**config.mk**
```make
export PLATFORM = asap7
export DESIGN_NAME = multicycle_ctrl
export DESIGN_NICKNAME = d
export VERILOG_FILES = /design/src/rtl/multicycle_ctrl.sv
export SDC_FILE = /design/constraint.sdc
export NUM_CORES = 1
export LEC_CHECK = 0
export BUFFER_PORTS_ARGS = -buffer_cell BUFx2_ASAP7_75t_R
export CAP_MARGIN = 20
export CORE_MARGIN = 2
export CORE_UTILIZATION = 54
export CORNER = TC
export DETAILED_ROUTE_END_ITERATION = 8
export GPL_ROUTABILITY_DRIVEN = 0
export PLACE_DENSITY = 0.86
export SETUP_SLACK_MARGIN = 5.0
export SYNTH_ARGS = -nofsm -noshare
export SYNTH_HDL_FRONTEND = slang
export SYNTH_SLANG_ARGS = --single-unit
```
**constraint.sdc**
```tcl
# times in ps, capacitances in fF
create_clock -name clk_2 -period 750 [get_ports clk_2]
set_clock_uncertainty 5 [all_clocks]
set_input_delay 225 -clock clk_2 [delete_from_list [all_inputs] [get_ports clk_2]]
set_output_delay 225 -clock clk_2 [all_outputs]
set_load 5 [all_outputs]
```
**src/rtl/multicycle_ctrl.sv**
```systemverilog
// Control FSM for a five-phase multicycle RISC-V subset core (R/I ALU ops, LW, SW, BEQ).
// Advances on free-run or on each rising edge of step; write strobes fire only on advancing cycles.
module multicycle_ctrl #(
   parameter int unsigned NINSTR_BITS = 32,
   parameter int unsigned NBITS_TOP   = 8
) (
   input  logic                   clk_2,
   input  logic                   reset,
   input  logic                   run,
   input  logic                   step,
   input  logic [NINSTR_BITS-1:0] instruction,
   input  logic                   zero,
   output logic [2:0]             state,
   output logic                   ir_load,
   output logic                   pc_write,
   output logic                   reg_write,
   output logic                   mem_write,
   output logic                   mem_to_reg,
   output logic                   branch,
   output logic                   alu_src,
   output logic [2:0]             alu_ctrl,
   output logic [NBITS_TOP-1:0]   instr_cnt
);

   typedef enum logic [2:0] {
      StFetch  = 3'd0,
      StDecode = 3'd1,
      StExec   = 3'd2,
      StMem    = 3'd3,
      StWb     = 3'd4,
      StHalt   = 3'd5
   } state_e;

   localparam logic [6:0] OpR   = 7'b0110011;
   localparam logic [6:0] OpI   = 7'b0010011;
   localparam logic [6:0] OpLw  = 7'b0000011;
   localparam logic [6:0] OpSw  = 7'b0100011;
   localparam logic [6:0] OpBeq = 7'b1100011;

   localparam logic [2:0] AluAdd = 3'd0;
   localparam logic [2:0] AluSub = 3'd1;
   localparam logic [2:0] AluAnd = 3'd2;
   localparam logic [2:0] AluOr  = 3'd3;
   localparam logic [2:0] AluSlt = 3'd4;

   state_e                 state_q, state_d;
   logic [NINSTR_BITS-1:0] ir_q, ir_d;
   logic [NBITS_TOP-1:0]   cnt_q, cnt_d;
   logic                   step_q, step_d;
   logic                   step_blk_q, step_blk_d;

   logic       adv;
   logic       retire;
   logic [6:0] opcode;
   logic [2:0] funct3;
   logic       is_r, is_i, is_lw, is_sw, is_beq;
   logic       f3_alu_ok;
   logic       legal;
   logic [2:0] alu_dec;

   // The datapath consumes zero directly; the remaining IR fields are for the datapath too.
   logic unused_bits;
   assign unused_bits = ^{zero, ir_q[NINSTR_BITS-1:31], ir_q[29:15], ir_q[11:7]};

   assign opcode = ir_q[6:0];
   assign funct3 = ir_q[14:12];

   always_comb begin
      is_r      = (opcode == OpR);
      is_i      = (opcode == OpI);
      is_lw     = (opcode == OpLw) && (funct3 == 3'b010);
      is_sw     = (opcode == OpSw) && (funct3 == 3'b010);
      is_beq    = (opcode == OpBeq) && (funct3 == 3'b000);
      f3_alu_ok = (funct3 == 3'b000) || (funct3 == 3'b111) ||
                  (funct3 == 3'b110) || (funct3 == 3'b010);
      legal     = ((is_r || is_i) && f3_alu_ok) || is_lw || is_sw || is_beq;

      alu_dec = AluAdd;
      if (is_r || is_i) begin
         case (funct3)
            3'b000:  alu_dec = (is_r && ir_q[30]) ? AluSub : AluAdd;
            3'b111:  alu_dec = AluAnd;
            3'b110:  alu_dec = AluOr;
            3'b010:  alu_dec = AluSlt;
            default: alu_dec = AluAdd;
         endcase
      end else if (is_beq) begin
         alu_dec = AluSub;
      end
   end

   // A step already high at reset release stays blocked until it has been seen low.
   assign step_d     = reset ? 1'b0 : step;
   assign step_blk_d = reset ? step : (step_blk_q & step);
   assign adv        = run | (step & ~step_q & ~step_blk_q);

   always_comb begin
      state_d    = state_q;
      ir_d       = ir_q;
      cnt_d      = cnt_q;
      retire     = 1'b0;
      ir_load    = 1'b0;
      pc_write   = 1'b0;
      reg_write  = 1'b0;
      mem_write  = 1'b0;
      mem_to_reg = 1'b0;
      branch     = 1'b0;
      alu_src    = 1'b0;
      alu_ctrl   = AluAdd;

      if (reset) begin
         state_d = StFetch;
         ir_d    = '0;
         cnt_d   = '0;
      end else begin
         case (state_q)
            StFetch: begin
               ir_load = adv;
               if (adv) begin
                  ir_d    = instruction;
                  state_d = StDecode;
               end
            end
            StDecode: begin
               if (adv) state_d = legal ? StExec : StHalt;
            end
            StExec: begin
               alu_ctrl = alu_dec;
               alu_src  = is_i | is_lw | is_sw;
               branch   = is_beq;
               pc_write = adv & is_beq;
               if (adv) begin
                  if (is_beq) begin
                     state_d = StFetch;
                     retire  = 1'b1;
                  end else if (is_lw || is_sw) begin
                     state_d = StMem;
                  end else begin
                     state_d = StWb;
                  end
               end
            end
            StMem: begin
               mem_write = adv & is_sw;
               pc_write  = adv & is_sw;
               if (adv) begin
                  if (is_sw) begin
                     state_d = StFetch;
                     retire  = 1'b1;
                  end else begin
                     state_d = StWb;
                  end
               end
            end
            StWb: begin
               reg_write  = adv;
               pc_write   = adv;
               mem_to_reg = is_lw;
               if (adv) begin
                  state_d = StFetch;
                  retire  = 1'b1;
               end
            end
            StHalt: state_d = StHalt;
            default: state_d = StHalt;
         endcase
         if (retire) cnt_d = cnt_q + NBITS_TOP'(1);
      end
   end

   always_ff @(posedge clk_2) begin
      state_q    <= state_d;
      ir_q       <= ir_d;
      cnt_q      <= cnt_d;
      step_q     <= step_d;
      step_blk_q <= step_blk_d;
   end

   assign state     = state_q;
   assign instr_cnt = cnt_q;

endmodule
```
**asap7_excerpts/config.mk**
```make
# From asap7/config.mk (excerpt)
# A value set with ?= is a default, which the design's own settings replace.
export DONT_USE_CELLS          = *x1p*_ASAP7* *xp*_ASAP7*
export DONT_USE_CELLS          += SDF* ICG*
export MIN_ROUTING_LAYER       ?= M2
export MIN_CLK_ROUTING_LAYER   ?= M4
export MAX_ROUTING_LAYER       ?= M7
```
**asap7_excerpts/tech.lef**
```lef
# From asap7/lef/asap7_tech_1x_201209.lef (excerpt)
LAYER M2
  TYPE ROUTING ;
  DIRECTION HORIZONTAL ;
  WIDTH 0.018 ;
  PITCH 0.045 0.036 ;
END M2
LAYER M3
  TYPE ROUTING ;
  DIRECTION VERTICAL ;
  PITCH 0.036 ;
  WIDTH 0.018 ;
END M3
LAYER M4
  TYPE ROUTING ;
  DIRECTION HORIZONTAL ;
  PITCH 0.048 ;
  WIDTH 0.024 ;
END M4
LAYER M5
  TYPE ROUTING ;
  DIRECTION VERTICAL ;
  PITCH 0.048 ;
  WIDTH 0.024 ;
END M5
LAYER M6
  TYPE ROUTING ;
  DIRECTION HORIZONTAL ;
  PITCH 0.064 ;
  WIDTH 0.032 ;
END M6
LAYER M7
  TYPE ROUTING ;
  DIRECTION VERTICAL ;
  PITCH 0.064 ;
  WIDTH 0.032 ;
  TYPE ROUTING ;
  DIRECTION VERTICAL ;
END M7
# From asap7/lef/asap7sc7p5t_28_R_1x_220121a.lef (excerpt)
SITE asap7sc7p5t
  CLASS CORE ;
  SIZE 0.054 BY 0.270 ;
END asap7sc7p5t
```
**asap7_excerpts/setRC.tcl**
```tcl
# From asap7/setRC.tcl (excerpt)
# Resistance in kohm and capacitance in fF, per um of wire. Final timing uses extracted values instead.
set_layer_rc -layer M2 -resistance 4.62311E-02 -capacitance 1.84542E-01
set_layer_rc -layer M3 -resistance 3.63251E-02 -capacitance 1.53955E-01
set_layer_rc -layer M4 -resistance 2.03083E-02 -capacitance 1.89434E-01
set_layer_rc -layer M5 -resistance 1.93005E-02 -capacitance 1.71593E-01
set_layer_rc -layer M6 -resistance 1.18619E-02 -capacitance 1.76146E-01
set_layer_rc -layer M7 -resistance 1.25311E-02 -capacitance 1.47030E-01
set_wire_rc -signal -resistance 3.23151E-02 -capacitance 1.73323E-01
set_wire_rc -clock -resistance 5.13971E-02 -capacitance 1.44549E-01
```
**asap7_excerpts/cells.lib**
```liberty
/* An excerpt, not the whole library; the values are those that the flow read. It holds, for a
   selection of cell families, the type with the most total area after synthesis (run 1). It also
   covers part of the worst setup path after synthesis (run 1). Delay tables are given for some arcs
   of that path, cut to the rows and columns near its slews and loads. Where several tables fit an
   arc's edges, the slowest sets its delay; tables that set no delay on this path are left out. All
   files have the units and conditions of the first. Everything else is left out. */
/* asap7/lib/NLDM/asap7sc7p5t_AO_RVT_TT_nldm_211120.lib.gz */
library (asap7sc7p5t_AO_RVT_TT_nldm_211120) {
  delay_model : table_lookup;
  capacitive_load_unit (1,ff);
  leakage_power_unit : "1pW";
  time_unit : "1ps";
  voltage_unit : "1V";
  input_threshold_pct_fall : 50;
  input_threshold_pct_rise : 50;
  nom_temperature : 25;
  nom_voltage : 0.7;
  output_threshold_pct_fall : 50;
  output_threshold_pct_rise : 50;
  slew_lower_threshold_pct_fall : 10;
  slew_lower_threshold_pct_rise : 10;
  slew_upper_threshold_pct_fall : 90;
  slew_upper_threshold_pct_rise : 90;
  operating_conditions (PVT_0P7V_25C) {
    process : 1;
    temperature : 25;
    voltage : 0.7;
  }
  lu_table_template (delay_template_7x7_x1) {
    variable_1 : input_net_transition;
    variable_2 : total_output_net_capacitance;
  }
  cell (AO21x1_ASAP7_75t_R) {
    area : 0.08748;
    leakage_power () {
      value : 121.333;
    }
    pin (Y) {
      direction : output;
      function : "(A1 * A2) + (B)";
      timing () {
        related_pin : "A2";
        timing_sense : positive_unate;
        timing_type : combinational;
        cell_rise (delay_template_7x7_x1) {
          index_1 ("5, 10");
          index_2 ("2.88, 5.76, 11.52");
          values ( \
            "26.1078, 37.6107, 60.3662", \
            "27.6304, 39.1432, 61.905" \
          );
        }
      }
    }
    pin (A1) {
      direction : input;
      capacitance : 0.556025;
      rise_capacitance : 0.556025;
      fall_capacitance : 0.547479;
    }
    pin (A2) {
      direction : input;
      capacitance : 0.57002;
      rise_capacitance : 0.57002;
      fall_capacitance : 0.56961;
    }
    pin (B) {
      direction : input;
      capacitance : 0.570737;
      rise_capacitance : 0.56451;
      fall_capacitance : 0.570737;
    }
  }
}
/* asap7/lib/NLDM/asap7sc7p5t_INVBUF_RVT_TT_nldm_220122.lib.gz */
library (asap7sc7p5t_INVBUF_RVT_TT_nldm_211120) {
  lu_table_template (delay_template_7x7_x1) {
    variable_1 : input_net_transition;
    variable_2 : total_output_net_capacitance;
  }
  cell (BUFx2_ASAP7_75t_R) {
    area : 0.0729;
    pin (Y) {
      direction : output;
      function : "A";
      timing () {
        related_pin : "A";
        timing_sense : positive_unate;
        timing_type : combinational;
        cell_fall (delay_template_7x7_x1) {
          index_1 ("5, 10, 20");
          index_2 ("2.88, 5.76, 11.52");
          values ( \
            "21.5177, 26.7805, 36.4587", \
            "23.2247, 28.4881, 38.1668", \
            "26.8191, 32.0155, 41.7962" \
          );
        }
      }
    }
    pin (A) {
      direction : input;
      capacitance : 0.534279;
      rise_capacitance : 0.534279;
      fall_capacitance : 0.53423;
    }
  }
  cell (INVx1_ASAP7_75t_R) {
    area : 0.04374;
    pin (Y) {
      direction : output;
      function : "!A";
      timing () {
        related_pin : "A";
        timing_sense : negative_unate;
        timing_type : combinational;
        cell_rise (delay_template_7x7_x1) {
          index_1 ("20, 40");
          index_2 ("1.44, 2.88");
          values ( \
            "15.2686, 21.1646", \
            "20.6986, 28.2361" \
          );
        }
      }
    }
    pin (A) {
      direction : input;
      capacitance : 0.619928;
      rise_capacitance : 0.619928;
      fall_capacitance : 0.619647;
    }
  }
}
/* asap7/lib/NLDM/asap7sc7p5t_OA_RVT_TT_nldm_211120.lib.gz */
library (asap7sc7p5t_OA_RVT_TT_nldm_211120) {
  lu_table_template (delay_template_7x7_x1) {
    variable_1 : input_net_transition;
    variable_2 : total_output_net_capacitance;
  }
  cell (OA211x2_ASAP7_75t_R) {
    area : 0.11664;
    leakage_power () {
      value : 158.446;
    }
    pin (Y) {
      direction : output;
      function : "(A1 * B * C) + (A2 * B * C)";
    }
    pin (A1) {
      direction : input;
      capacitance : 0.488092;
      rise_capacitance : 0.483123;
      fall_capacitance : 0.488092;
    }
    pin (A2) {
      direction : input;
      capacitance : 0.516908;
      rise_capacitance : 0.516651;
      fall_capacitance : 0.516908;
    }
    pin (B) {
      direction : input;
      capacitance : 0.393812;
      rise_capacitance : 0.393812;
      fall_capacitance : 0.387549;
    }
    pin (C) {
      direction : input;
      capacitance : 0.404454;
      rise_capacitance : 0.404454;
      fall_capacitance : 0.395856;
    }
  }
  cell (OA21x2_ASAP7_75t_R) {
    area : 0.10206;
    pin (Y) {
      direction : output;
      function : "(A1 * B) + (A2 * B)";
      timing () {
        related_pin : "B";
        timing_sense : positive_unate;
        timing_type : combinational;
        when : "(A1 * !A2)";
        cell_rise (delay_template_7x7_x1) {
          index_1 ("10, 20, 40");
          index_2 ("1.44, 2.88");
          values ( \
            "22.9436, 26.6196", \
            "25.2324, 28.9025", \
            "29.2952, 33.0099" \
          );
        }
      }
    }
    pin (A1) {
      direction : input;
      capacitance : 0.554684;
      rise_capacitance : 0.547145;
      fall_capacitance : 0.554684;
    }
    pin (A2) {
      direction : input;
      capacitance : 0.584891;
      rise_capacitance : 0.583924;
      fall_capacitance : 0.584891;
    }
    pin (B) {
      direction : input;
      capacitance : 0.572654;
      rise_capacitance : 0.572654;
      fall_capacitance : 0.565111;
    }
  }
}
/* asap7/lib/NLDM/asap7sc7p5t_SEQ_RVT_TT_nldm_220123.lib */
library (asap7sc7p5t_SEQ_RVT_TT_nldm_220123) {
  cell (DFFHQNx1_ASAP7_75t_R) {
    area : 0.2916;
    leakage_power () {
      value : 229.737;
    }
    pin (QN) {
      direction : output;
      function : "IQN";
    }
    pin (CLK) {
      direction : input;
      capacitance : 0.474736;
      rise_capacitance : 0.474467;
      fall_capacitance : 0.474736;
    }
    pin (D) {
      direction : input;
      capacitance : 0.558822;
      rise_capacitance : 0.558822;
      fall_capacitance : 0.555706;
    }
    ff (IQN,IQNN) {
      clocked_on : "CLK";
      next_state : "!D";
    }
  }
}
/* asap7/lib/NLDM/asap7sc7p5t_SIMPLE_RVT_TT_nldm_211120.lib.gz */
library (asap7sc7p5t_SIMPLE_RVT_TT_nldm_211120) {
  lu_table_template (delay_template_7x7_x1) {
    variable_1 : input_net_transition;
    variable_2 : total_output_net_capacitance;
  }
  cell (AND2x2_ASAP7_75t_R) {
    area : 0.08748;
    leakage_power () {
      value : 149.786;
    }
    pin (Y) {
      direction : output;
      function : "(A * B)";
    }
    pin (A) {
      direction : input;
      capacitance : 0.483326;
      rise_capacitance : 0.483326;
      fall_capacitance : 0.470103;
    }
    pin (B) {
      direction : input;
      capacitance : 0.526322;
      rise_capacitance : 0.526025;
      fall_capacitance : 0.526322;
    }
  }
  cell (AND4x1_ASAP7_75t_R) {
    area : 0.10206;
    pin (Y) {
      direction : output;
      function : "(A * B * C * D)";
      timing () {
        related_pin : "C";
        timing_sense : positive_unate;
        timing_type : combinational;
        cell_rise (delay_template_7x7_x1) {
          index_1 ("5, 10, 20, 40");
          index_2 ("1.44, 2.88");
          values ( \
            "33.2844, 40.2622", \
            "34.2981, 41.2794", \
            "36.1195, 43.0939", \
            "39.5005, 46.5106" \
          );
        }
      }
    }
    pin (A) {
      direction : input;
      capacitance : 0.59462;
      rise_capacitance : 0.593463;
      fall_capacitance : 0.59462;
    }
    pin (B) {
      direction : input;
      capacitance : 0.552521;
      rise_capacitance : 0.552521;
      fall_capacitance : 0.541169;
    }
    pin (C) {
      direction : input;
      capacitance : 0.549304;
      rise_capacitance : 0.549304;
      fall_capacitance : 0.53609;
    }
    pin (D) {
      direction : input;
      capacitance : 0.567779;
      rise_capacitance : 0.567779;
      fall_capacitance : 0.554802;
    }
  }
}
```
# [Word level (Yosys, flattened, before mapping)]
# Index checks and enable logic that the tools add are counted.
[op_classes] n_eq_ne=17 mux=38 n_addsub=1 bitwise_logic=10 n_reduce_logical=17
[ops] op="$mux 3" n=12
[ops] op="$mux 1" n=22
[ops] op="$pmux 3 s5" n=1
[ops] op="$eq 7x6->1 const B" n=2
[ops] op="$pmux 3 s4" n=1
[ops] op="$ne 2x2->1 const B" n=5
[ops] op="$eq 3x2->1 const B" n=3
[ops] op="$eq 3x3->1 const B" n=3
[ops] op="$add 8x1->8 const B" n=1
[ops] op="$logic_or 1x1->1" n=8
[ops] op="$eq 7x2->1 const B" n=1
[ops] op="$eq 7x5->1 const B" n=1
[ops] op="$eq 7x7->1 const B" n=1
[ops] op="$logic_not 3->1" n=2
[ops] op="$pmux 1 s3" n=2
[ops] op="$and 1x1->1" n=5
[ops] op="$logic_and 1x1->1" n=5
[ops] op="$reduce_and 5->1" n=1
[ops] op="$eq 3x1->1 const B" n=1
[ops] op="$or 1x1->1" n=3
[ops] op="$not 1->1" n=2
[ops] op="$reduce_and 2->1" n=1
[word_totals] out_inout_bits=21 ff_bits=44 in_bits=37 elab_cells=88

# [Logic depth before layout (Yosys ltp)]
# Gate-level depths: netlist (run 1).
[depth] word_depth=11 mapped_depth=8 ltp_nobuf=6

# [Least setup slack after synthesis (run 1)]
# OpenSTA, ideal clock, no wires.
[synth_path] path_kind="input -> output" from="input port reset" to="output port alu_ctrl[0]" path_stages=6 arrival_time_ps=396.5 required_ps=520.0 n_path_buf=1 setup_slack_ps=123.5 path_cell_list="BUFx2 INVx1 AND2x2 AND4x1 OA21x2 AO21x1"
[synth_via] elab_chain_len=1
[synth_rtl] element="from (decl)" line="8" source="input logic reset,"
[synth_rtl] element="$mux 3" line="111" source="if (reset) begin"
[synth_rtl] element="to (decl)" line="21" source="output logic [2:0] alu_ctrl,"
# No other way between the ends.

# [Final worst setup path (run 1)]
[layout_path] from="input port run" to="output port pc_write"
[layout_via] elab_chain_len=4 elab_cells_between_ends=5 cone_classes="mux: 2; bitwise: 3"
[layout_rtl] element="from (decl)" line="9" source="input logic run,"
[layout_rtl] element="$or 1x1->1 *" line="95" source="assign adv = run | (step & ~step_q & ~step_blk_q);"
[layout_rtl] element="$and 1x1->1, on equally long branches" line="145, 131"
[layout_rtl] element="$pmux 1 s3 *" line="116" source="case (state_q)"
[layout_rtl] element="$mux 1 *" line="111"
[layout_rtl] element="to (decl)" line="15" source="output logic pc_write,"
# Mark *: on every way between the ends. The rest lies on a longest branch, timed or not.

# [Cells and area after synthesis (run 1), for the excerpt's cell types]
[synth_cells_by_type] cell_type="DFFHQNx1" n=24 total_area_um2=6.998
[synth_cells_by_type] cell_type="OA211x2" n=15 total_area_um2=1.750
[synth_cells_by_type] cell_type="AO21x1" n=15 total_area_um2=1.312
[synth_cells_by_type] cell_type="AND2x2" n=10 total_area_um2=0.875
[synth_cells_by_type] cell_type="INVx1" n=19 total_area_um2=0.831
[synth_cells_by_type] cell_type="OA21x2" n=7 total_area_um2=0.714
[synth_cells_by_type] cell_type="AND4x1" n=6 total_area_um2=0.612
[synth_cells_by_type] cell_type="BUFx2" n=8 total_area_um2=0.583
[synth_cells_by_type] cell_type="other types (19)" n=59 total_area_um2=6.561
[synth_cells_by_type] cell_type="total" n=163 total_area_um2=20.237

# [Worst setup path after synthesis (run 1), arc by arc]
# OpenSTA, ideal clock, no wires.
[synth_path_start] path_kind="input -> output" port_arrival_ps=225.0
[synth_path_arcs] cell_type="BUFx2" pins="A to Y" edges="fall to fall" input_transition_ps=0.0 load_fF=6.71 cell_delay_ps=26.7
[synth_path_arcs] cell_type="INVx1" pins="A to Y" edges="fall to rise" input_transition_ps=26.7 load_fF=2.83 cell_delay_ps=23.3
[synth_path_arcs] cell_type="AND2x2" pins="A to Y" edges="rise to rise" input_transition_ps=30.3 load_fF=1.14 cell_delay_ps=24.4
[synth_path_arcs] cell_type="AND4x1" pins="C to Y" edges="rise to rise" input_transition_ps=11.0 load_fF=1.98 cell_delay_ps=37.1
[synth_path_arcs] cell_type="OA21x2" pins="B to Y" edges="rise to rise" input_transition_ps=26.0 load_fF=0.57 cell_delay_ps=24.2
[synth_path_arcs] cell_type="AO21x1" pins="A2 to Y" edges="rise to rise" input_transition_ps=8.8 load_fF=5.00 cell_delay_ps=35.7
[synth_capture] arrival_time_ps=396.5 required_ps=520.0 setup_slack_ps=123.5

==> flow_summary.json, run 1 <==
{
  "status": "finished, final reports clean",
  "startpoint_type": "input port",
  "detail_route.drc_violations": 0,
  "finalCritPeriodShare_pct": 88.5,
  "synthesis.area_sq_um": 20.2,
  "ctsHtreeMaxLevel": 1,
  "summed_negative_setup_slack_over_all_endpoints_ps": 0,
  "seq_power_share_pct": 56.1,
  "tritoncts": "built",
  "m3_layer_wire_length_in_the_routed_design_um": 212,
  "maximum_number_of_pins_on_one_net_before_global_route_repair": 24,
  "tightest_slew_ps": 111,
  "cts_resized": 0,
  "number_of_nets_in_the_final_layout": 230,
  "layout_commonest_cell": "BUFx2",
  "fp-row-count": 22,
  "tritoncts_buffer_count": 3,
  "worst_hold_path_type": "reg -> reg",
  "cp.arrival_ps": 434,
  "slew_viol_final": 0,
  "finalHoldViolCount": 0,
  "worstHoldPathCells": 2,
  "io_buffer_count": 35,
  "fin_crit_ps": 664,
  "power.switching_mw": 0.0245,
  "syn_area_per_cell_sq_um": 0.124,
  "internal-power_mw": 0.0550,
  "place.detailed.instances": 232,
  "count_of_state_elements_after_synthesis": 24,
  "netSwitchingFraction_pct": 30.8,
  "hold_path_origin": "step_blk_q",
  "first_pass_grt_wire_length_um": 672,
  "ys_seq_area_share_pct": 34.6,
  "groute.usage.overall_pct": 5.00,
  "synth_warnings": 1,
  "netlist_instances": 163,
  "antenna-diode-count": 0,
  "drtAntennaViolNets": 0,
  "timing.final.setup_violations": 0,
  "cts_setup_buffers": 0,
  "starting_density_of_the_core_pct": 56.3,
  "power.share.clock_pct": 19.1,
  "most-common-layout-cells": "BUFx2 (38), DFFHQNx1 (24), INVx1 (19)",
  "postSynth.asyncResetShare_pct": 0,
  "first_pass_iters": 2,
  "clkLatencyLatePin_ps": 49,
  "postSynthNetCount": 200,
  "finalNonFillerCells": 235,
  "worstSetupPathType": "in -> out",
  "postRouteWirelength_um": 419,
  "worstRegToRegCells": 6,
  "core_area_sq_um": 35.9,
  "reg2reg_setup_slack_ps": 436,
  "endpoint_class_of_the_critical_path": "output port",
  "m2_length_um": 153,
  "power.share.combinational_pct": 24.8,
  "wl_per_cell_um": 1.78,
  "maxCapViolCount": 0,
  "cp_data_required_time_ps": 520,
  "drt_iter0_markers": 44,
  "power.static_leakage_nw": 20.9,
  "r2r_start": "state[0]",
  "grt_setup_unrepaired": "no",
  "place.detailed.hpwl_um": 333,
  "first_global_vias": 1470,
  "power.density_cell_area_mw_per_mm2": 3400,
  "r2r-end": "instr_cnt[4]",
  "clk_transition_reported_paths_ps": 39,
  "synthDistinctLibCells": 27,
  "clock_tree.root_cell": "BUFx2",
  "clockBufferDepth": 2,
  "slew-limit-headroom_pct": 65.2,
  "die_boundary_width_um": 10.1,
  "global_route.overflow_total": 0,
  "clkSinkCount": 24,
  "hold_path_end": "step_blk_q",
  "max_clock_freq_ghz": 1.51,
  "cts_hold_repair.buffers": 0,
  "ys_dominant_reg_cell": "DFFHQNx1",
  "fraction_of_layout_cells_with_a_size_suffix_above_1_pct": 44.0,
  "avgViaCountPerCell": 6.73,
  "die_y_um": 10.1,
  "wire_length_on_m4_um": 41,
  "fp.dieArea_sq_um": 102,
  "boundaryPins": 58,
  "growth_of_design_area_from_synthesis_to_finish_pct": 15.4,
  "critPathMaxFanout": 8,
  "route.vias.total": 1582,
  "power.ir.vdd_worst_v": 0.00115
}
-- registers in the layout, indices dropped and copies added, names as in the netlist --
| register | flops |
|---|---|
| ir_q | 11 |
| instr_cnt | 8 |
| state | 3 |
| step_blk_q | 1 |
| step_q | 1 |
-- worst max-delay path, stage by stage --
cell     delay [ps]
BUFx2            17
AO31x2           38
AND5x1           45
AND4x1           39
AOI21x1          24
NOR2x1           15
BUFx2            29
-- metrics by stage --
| step | power, mW | util, % | setup WS, ps | instance area [sq um] | hold slack (ps) |
|---|---|---|---|---|---|
| 6_report | 0.0795 | 65.0 | 86.3 | 23.4 | 70.8 |
| 5_1_grt | 0.0810 | 65.0 | 82.5 | 23.4 | 73.1 |
| 4_1_cts | 0.0794 | 65.0 | 85.7 | 23.4 | 70.8 |
| 3_5_place_dp | 0.0659 | 64.4 | 87.1 | 23.1 | 72.1 |
| 3_3_place_gp | 0.0656 | 64.4 | 89.0 | 23.1 | 70.2 |
| 2_1_floorplan | 0.0631 | - | 124 | 20.2 | 68.4 |
-- power by group through the flow --
stage,sequential (mW),clock [mW],combinational [mW]
final,0.0446,0.0152,0.0197
after global routing,0.0448,0.0157,0.0205
after CTS,0.0446,0.0151,0.0197
after detailed placement,0.0463,0,0.0196
after global placement,0.0462,0,0.0194
after floorplan,0.0452,0,0.0179
-- final cells by class --
| class | count | area [sq um] |
|---|---|---|
| Inverter | 21 | 0.977 |
| Fill cell | 206 | 12.6 |
| Multi-Input combinational cell | 107 | 11.2 |
| Sequential cell | 24 | 7.00 |
| Timing Repair Buffer | 36 | 2.64 |
| Clock buffer | 3 | 0.219 |
| Tap cell | 44 | 1.28 |
-- layer usage --
layer | vias up | track usage (%) | part of all wire, %
M6 | 0 | 0 | 0
M1 | 633 | - | -
M5 | 0 | 0.995 | 2.9
M3 | 91 | 10.4 | 51
M2 | 836 | 10.4 | 37
M7 | - | 0 | 0
M4 | 22 | 2.38 | 9.8
-- synth_stat cells (all sizes together), types with 2 or more instances --
master / number / area [sq um]
INV: 21 / 0.977
AO31: 2 / 0.467
AO21: 15 / 1.31
NOR2: 8 / 0.700
OR3: 3 / 0.262
NAND2: 7 / 0.612
NOR3: 2 / 0.321
OAI21: 2 / 0.233
OR4: 3 / 0.306
AND2: 12 / 1.17
DFFHQN: 24 / 7.00
OA21: 7 / 0.714
AND5: 5 / 0.583
BUF: 11 / 1.02
AND4: 6 / 0.612
AO32: 2 / 0.233
OA211: 15 / 1.75
XNOR2: 2 / 0.321
AND3: 12 / 1.09
-- kinds of logic after synthesis --
group	after synthesis	share of synthesized area [%]
simple gates	59	28.4
compound gates	46	25.6
buf+inv	32	9.87
flops	24	34.6
xor+xnor	2	1.59
-- worst max path at each step --
stage,startpoint,to,slack [ps],cells after the start
floorplan,reset,alu_ctrl[0],124,6
global placement,run,pc_write,89,7
detailed placement,run,pc_write,87,7
CTS,run,pc_write,86,7
global route,step,pc_write,82,7
finish,run,pc_write,86,7
Note: power is estimated with default switching activity, not from simulation.
==> run 2: changes to the inputs <==
Settings changed: ABC_AREA set to 1, CORE_UTILIZATION 54 to 57, PLACE_DENSITY 0.86 to 0.87.
==> flow_summary.json, run 2 <==
{
  "growth_of_design_area_from_synthesis_to_finish_pct": 13.9,
  "core_area_sq_um": 40.6,
  "maxUsedRoutingLayer": "M5",
  "count_of_state_elements_after_synthesis": 24,
  "hold_path_origin": "step_blk_q",
  "fraction_of_layout_cells_with_a_size_suffix_above_1_pct": 36.3,
  "netlist_top_cells_area": "DFFHQNx1 (28%), NAND2x1 (10%), NAND3x1 (7.8%)",
  "tritoncts": "built",
  "die_boundary_width_um": 10.6,
  "first_global_vias": 1667,
  "synth_adder_area_share_pct": 0,
  "critical-path-top-delay-family": "compound AO/OA/AOI/OAI gates",
  "starting_density_of_the_core_pct": 61.2,
  "synth_warnings": 1,
  "cp_data_required_time_ps": 520,
  "hold_path_end": "step_blk_q",
  "wl_per_cell_um": 1.57,
  "post-layout-total-power_mw": 0.0903,
  "critical_path.n_buffers_inverters": 2,
  "startpoint_type": "input port",
  "cts_hold_repair.buffers": 0,
  "place.detailed.hpwl_um": 356,
  "max_clock_freq_ghz": 1.52,
  "synth_simple_gate_area_share_pct": 37.0,
  "drtAntennaViolNets": 0,
  "synthesis.area_sq_um": 24.8,
  "global_route.overflow_total": 0,
  "worst_path_max_delay_cell": "AO21x1",
  "m2_length_um": 173,
  "power.static_leakage_nw": 24.7,
  "postRouteWirelength_um": 440,
  "clkSinkCount": 24,
  "tritoncts_buffer_count": 3,
  "synth_comb_area_leader": "simple AND/OR/NAND/NOR gates",
  "fp-row-count": 23,
  "fin_crit_ps": 658,
  "power.ir.vdd_worst_v": 0.00147,
  "critical_path_cell_sequence": "BUFx2, AND2x2, AO21x1, NAND2x1, OAI21x1, OA21x2, BUFx2",
  "ys_seq_area_share_pct": 28.2,
  "antenna-diode-count": 0,
  "largest_register_ffs": 11,
  "clk_transition_reported_paths_ps": 42,
  "synth_largest_area_cell": "DFFHQNx1",
  "netlist_instances": 201,
  "groute.usage.overall_pct": 4.97,
  "status": "finished, final reports clean",
  "registers.top_by_ff_count": "ir_q",
  "netSwitchingFraction_pct": 35.4,
  "most_repeated_library_cell_on_the_critical_path": "BUFx2",
  "clkLatencyLatePin_ps": 50,
  "boundaryPins": 58,
  "worst_hold_path_type": "reg -> reg",
  "detail_route.drc_violations": 0,
  "layout_commonest_cell": "BUFx2",
  "first_pass_grt_wire_length_um": 734,
  "grt_setup_unrepaired": "no",
  "internal-power_mw": 0.0583,
  "r2r_start": "ir_q[12]",
  "route.vias.total": 1718,
  "m3_layer_wire_length_in_the_routed_design_um": 195,
  "endpoint_class_of_the_critical_path": "output port",
  "power.share.clock_pct": 20.4,
  "seq_power_share_pct": 51.1,
  "yosys.area.top_type_share_pct": 28.2,
  "cts_resized": 0,
  "most-common-layout-cells": "BUFx2 (38), NAND2x1 (29), DFFHQNx1 (24)",
  "worstSetupPathType": "in -> out",
  "maximum_number_of_pins_on_one_net_before_global_route_repair": 23,
  "worstRegToRegCells": 8,
  "reg2reg_setup_slack_ps": 451,
  "number_of_nets_in_the_final_layout": 272,
  "wire_length_on_m4_um": 49,
  "syn_area_per_cell_sq_um": 0.124,
  "fp.dieArea_sq_um": 112,
  "clock_tree.root_cell": "BUFx2",
  "synth.top_cells.by_count": "NAND2x1 (29), DFFHQNx1 (24), INVx1 (22)",
  "die_y_um": 10.6,
  "cp.arrival_ps": 428,
  "finalCritPeriodShare_pct": 87.7,
  "avgViaCountPerCell": 6.14,
  "io_buffer_count": 35,
  "finalHoldViolCount": 0,
  "ys_dominant_reg_cell": "DFFHQNx1",
  "power.density_cell_area_mw_per_mm2": 3190,
  "power.switching_mw": 0.0320,
  "postSynth.asyncResetShare_pct": 0,
  "slew_viol_final": 0,
  "most_frequently_used_cell_type_in_the_post_synthesis_netlist": "NAND2x1",
  "timing.final.setup_violations": 0,
  "ctsHtreeMaxLevel": 1,
  "worstHoldPathCells": 2,
  "critPathMaxFanout": 9,
  "summed_negative_setup_slack_over_all_endpoints_ps": 0,
  "maxCapViolCount": 0,
  "critPathMaxStageDelay_ps": 49,
  "postSynthNetCount": 238,
  "drt_iter0_markers": 17,
  "cts_setup_buffers": 0,
  "clockBufferDepth": 2,
  "synth-xor-area-share_pct": 4.52,
  "synthDistinctLibCells": 30,
  "power.share.combinational_pct": 28.5,
  "slew-limit-headroom_pct": 67.5,
  "first_pass_iters": 3,
  "r2r-end": "instr_cnt[4]",
  "synth_compound_gate_area_share_pct": 20.2,
  "tightest_slew_ps": 104
}
[run 2: changes by cell type in the layout (fill, tap and decap cells not counted), moves of 6 or more]
cell / change
AOI21x1: +14
INVx2: +6
NAND3x1: +12
NAND2x1: +22
XOR2x2: +6
NOR2x1: +7
[run 2: area by class of cell]
cell class / count / area [sq um]
clock buffer: 4 / 0.335
tap: 46 / 1.34
multi-input combinational: 138 / 15.3
inverter: 30 / 1.46
fill: 218 / 12.3
sequential: 24 / 7.00
timing repair buffer: 38 / 2.81
[run 2: how the worst max path moves through the flow]
stage / start / end / slack [ps] / cells past startpoint
final: step / pc_write / 92 / 7
after global routing: step / pc_write / 84 / 7
after CTS: step / pc_write / 91 / 7
after detailed placement: step / pc_write / 91 / 7
after global placement: step / pc_write / 91 / 7
after floorplan: step / pc_write / 136 / 7
[run 2: worst min-delay path: stages (launching register included)]
cell and delay (ps):
DFFHQNx1 59, INVx1 9, OA21x2 23
[run 2: cell families (layout without fill, tap and decap cells)]
family / Yosys count / in the layout
AO/OA/AOI/OAI: 46 / 46
AND/OR/NAND/NOR: 85 / 85
flip-flops: 24 / 24
XOR/XNOR: 7 / 7
buffers and inverters: 39 / 72
[run 2: through the flow]
| stage | setup WS (ps) | cell area [sq um] | hold slack [ps] | utilization [%] | std cells |
|---|---|---|---|---|---|
| after floorplan | 136 | 24.8 | 62.5 | - | 201 |
| after global placement | 91.1 | 27.9 | 64.6 | 68.8 | 276 |
| after detailed placement | 91.3 | 27.9 | 64.1 | 68.8 | 276 |
| after CTS | 91.1 | 28.3 | 63.0 | 69.7 | 280 |
| after global routing | 83.9 | 28.3 | 66.7 | 69.7 | 280 |
| final | 92.2 | 28.3 | 63.3 | 69.7 | 280 |
[run 2: power by group through the flow]
| stage | clock [mW] | sequential, mW | combinational (mW) |
|---|---|---|---|
| 2_1_floorplan | 0 | 0.0470 | 0.0240 |
| 3_3_place_gp | 0 | 0.0479 | 0.0255 |
| 3_5_place_dp | 0 | 0.0479 | 0.0258 |
| 4_1_cts | 0.0188 | 0.0462 | 0.0259 |
| 5_1_grt | 0.0197 | 0.0464 | 0.0272 |
| 6_report | 0.0184 | 0.0462 | 0.0258 |
[run 2: metal layers]
layer  vias to the layer above  GRT usage, %
M7                           -             0
M6                           0             0
M5                           0          1.70
M4                          20          2.27
M3                          93          9.15
M2                         886          11.2
M1                         719             -
==> run 3: changes to the inputs <==
Settings changed: REMOVE_ABC_BUFFERS set to 1.
==> flow_summary.json, run 3 (synthesis results as in run 2) <==
{
  "maximum_number_of_pins_on_one_net_before_global_route_repair": 23,
  "tritoncts": "built",
  "timing.final.setup_violations": 0,
  "most-common-layout-cells": "BUFx2 (38), NAND2x1 (29), DFFHQNx1 (24)",
  "clk_transition_reported_paths_ps": 40,
  "cp.arrival_ps": 432,
  "die_y_um": 10.6,
  "footprint_of_the_multi_input_gates_sq_um": 15.3,
  "power.static_leakage_nw": 24.6,
  "m3_layer_wire_length_in_the_routed_design_um": 195,
  "r2r-end": "instr_cnt[6]",
  "m2_length_um": 178,
  "cts_hold_repair.buffers": 0,
  "core_area_sq_um": 40.6,
  "postRouteWirelength_um": 437,
  "power.ir.vdd_worst_v": 0.00157,
  "hold_path_end": "step_blk_q",
  "critPathMaxFanout": 9,
  "tightest_slew_ps": 106,
  "largest_register_ffs": 11,
  "clkLatencyLatePin_ps": 49,
  "layout_commonest_cell": "BUFx2",
  "groute.usage.overall_pct": 5.03,
  "cts_resized": 0,
  "boundaryPins": 58,
  "clockBufferDepth": 2,
  "worstRegToRegCells": 8,
  "fin_ws_ps": 88.0,
  "final.fill_count": 223,
  "slew-limit-headroom_pct": 67.0,
  "starting_density_of_the_core_pct": 61.2,
  "maxCapViolCount": 0,
  "clkSinkCount": 24,
  "status": "finished, final reports clean",
  "wire_length_on_m4_um": 41,
  "first_global_vias": 1706,
  "drtAntennaViolNets": 0,
  "hold_path_origin": "step_blk_q",
  "endpoint_class_of_the_critical_path": "output port",
  "grt_setup_unrepaired": "no",
  "r2r_start": "ir_q[12]",
  "fp.dieArea_sq_um": 112,
  "ff_latch_area_sq_um": 7.00,
  "fp-row-count": 23,
  "place.detailed.hpwl_um": 357,
  "dp_slack_ps": 88.6,
  "drt_iter0_markers": 52,
  "antenna-diode-count": 0,
  "reg2reg_setup_slack_ps": 449,
  "registers.top_by_ff_count": "ir_q",
  "route.vias.total": 1746,
  "worstHoldPathCells": 2,
  "fin_crit_ps": 662,
  "cts_setup_buffers": 0,
  "number_of_nets_in_the_final_layout": 272,
  "slew_viol_final": 0,
  "wl_per_cell_um": 1.57,
  "tritoncts_buffer_count": 3,
  "ctsHtreeMaxLevel": 1,
  "first_pass_grt_wire_length_um": 744,
  "summed_negative_setup_slack_over_all_endpoints_ps": 0,
  "cp_data_required_time_ps": 520,
  "worstSetupPathType": "in -> out",
  "fraction_of_layout_cells_with_a_size_suffix_above_1_pct": 36.1,
  "first_pass_iters": 2,
  "startpoint_type": "input port",
  "growth_of_design_area_from_synthesis_to_finish_pct": 13.4,
  "finalCritPeriodShare_pct": 88.3,
  "finalHoldViolCount": 0,
  "die_boundary_width_um": 10.6,
  "clock_tree.root_cell": "BUFx2",
  "io_buffer_count": 35,
  "avgViaCountPerCell": 6.26,
  "max_clock_freq_ghz": 1.51,
  "detail_route.drc_violations": 0,
  "power.density_cell_area_mw_per_mm2": 3100,
  "global_route.overflow_total": 0,
  "worst_hold_path_type": "reg -> reg"
}
==> run 3: through the flow <==
step / utilization [%] / power [mW] / hold WS (ps) / instances / area (sq um)
after floorplan: - / 0.0687 / 62.5 / 192 / 23.8
after global placement: 68.8 / 0.0734 / 65.0 / 276 / 27.9
after detailed placement: 68.8 / 0.0737 / 64.7 / 276 / 27.9
after CTS: 69.4 / 0.0875 / 64.0 / 279 / 28.2
after global routing: 69.4 / 0.0902 / 66.6 / 279 / 28.2
final: 69.4 / 0.0873 / 64.2 / 279 / 28.2
==> run 3: how the worst max path moves through the flow <==
stage | cells after the start | slack, ps | to | from
CTS | 7 | 89 | pc_write | step
floorplan | 4 | 77 | ir_load | step
global route | 7 | 82 | pc_write | step
detailed placement | 7 | 89 | pc_write | step
global placement | 7 | 89 | pc_write | step
finish | 7 | 88 | pc_write | step
==> run 3: layout make-up <==
type                       count  share of cell area, %
inverter                      30                   5.18
multi-input combinational    138                   54.4
clock buffer                   3                  0.777
timing repair buffer          38                   9.99
sequential                    24                   24.9
tap                           46                   4.76
==> run 3: critical path: stages <==
cell,delay [ps]
BUFx2,18
AND2x2,19
AO21x1,50
NAND2x1,35
OAI21x1,25
OA21x2,29
BUFx2,27
==> run 3: routing by layer <==
metal	GRT usage [%]	up-vias	part of all wire, %
M1	-	718	-
M2	10.6	924	41
M3	9.48	84	45
M4	2.41	20	9.4
M5	2.18	0	5.3
M6	0	0	0
M7	0	-	0
==> run 3: report_power, final <==
part / total, mW / internal (mW) / switching (mW)
Sequential: 0.0462 / 0.0419 / 0.00431
Clock: 0.0153 / 0.00420 / 0.0111
Combinational: 0.0258 / 0.00987 / 0.0159
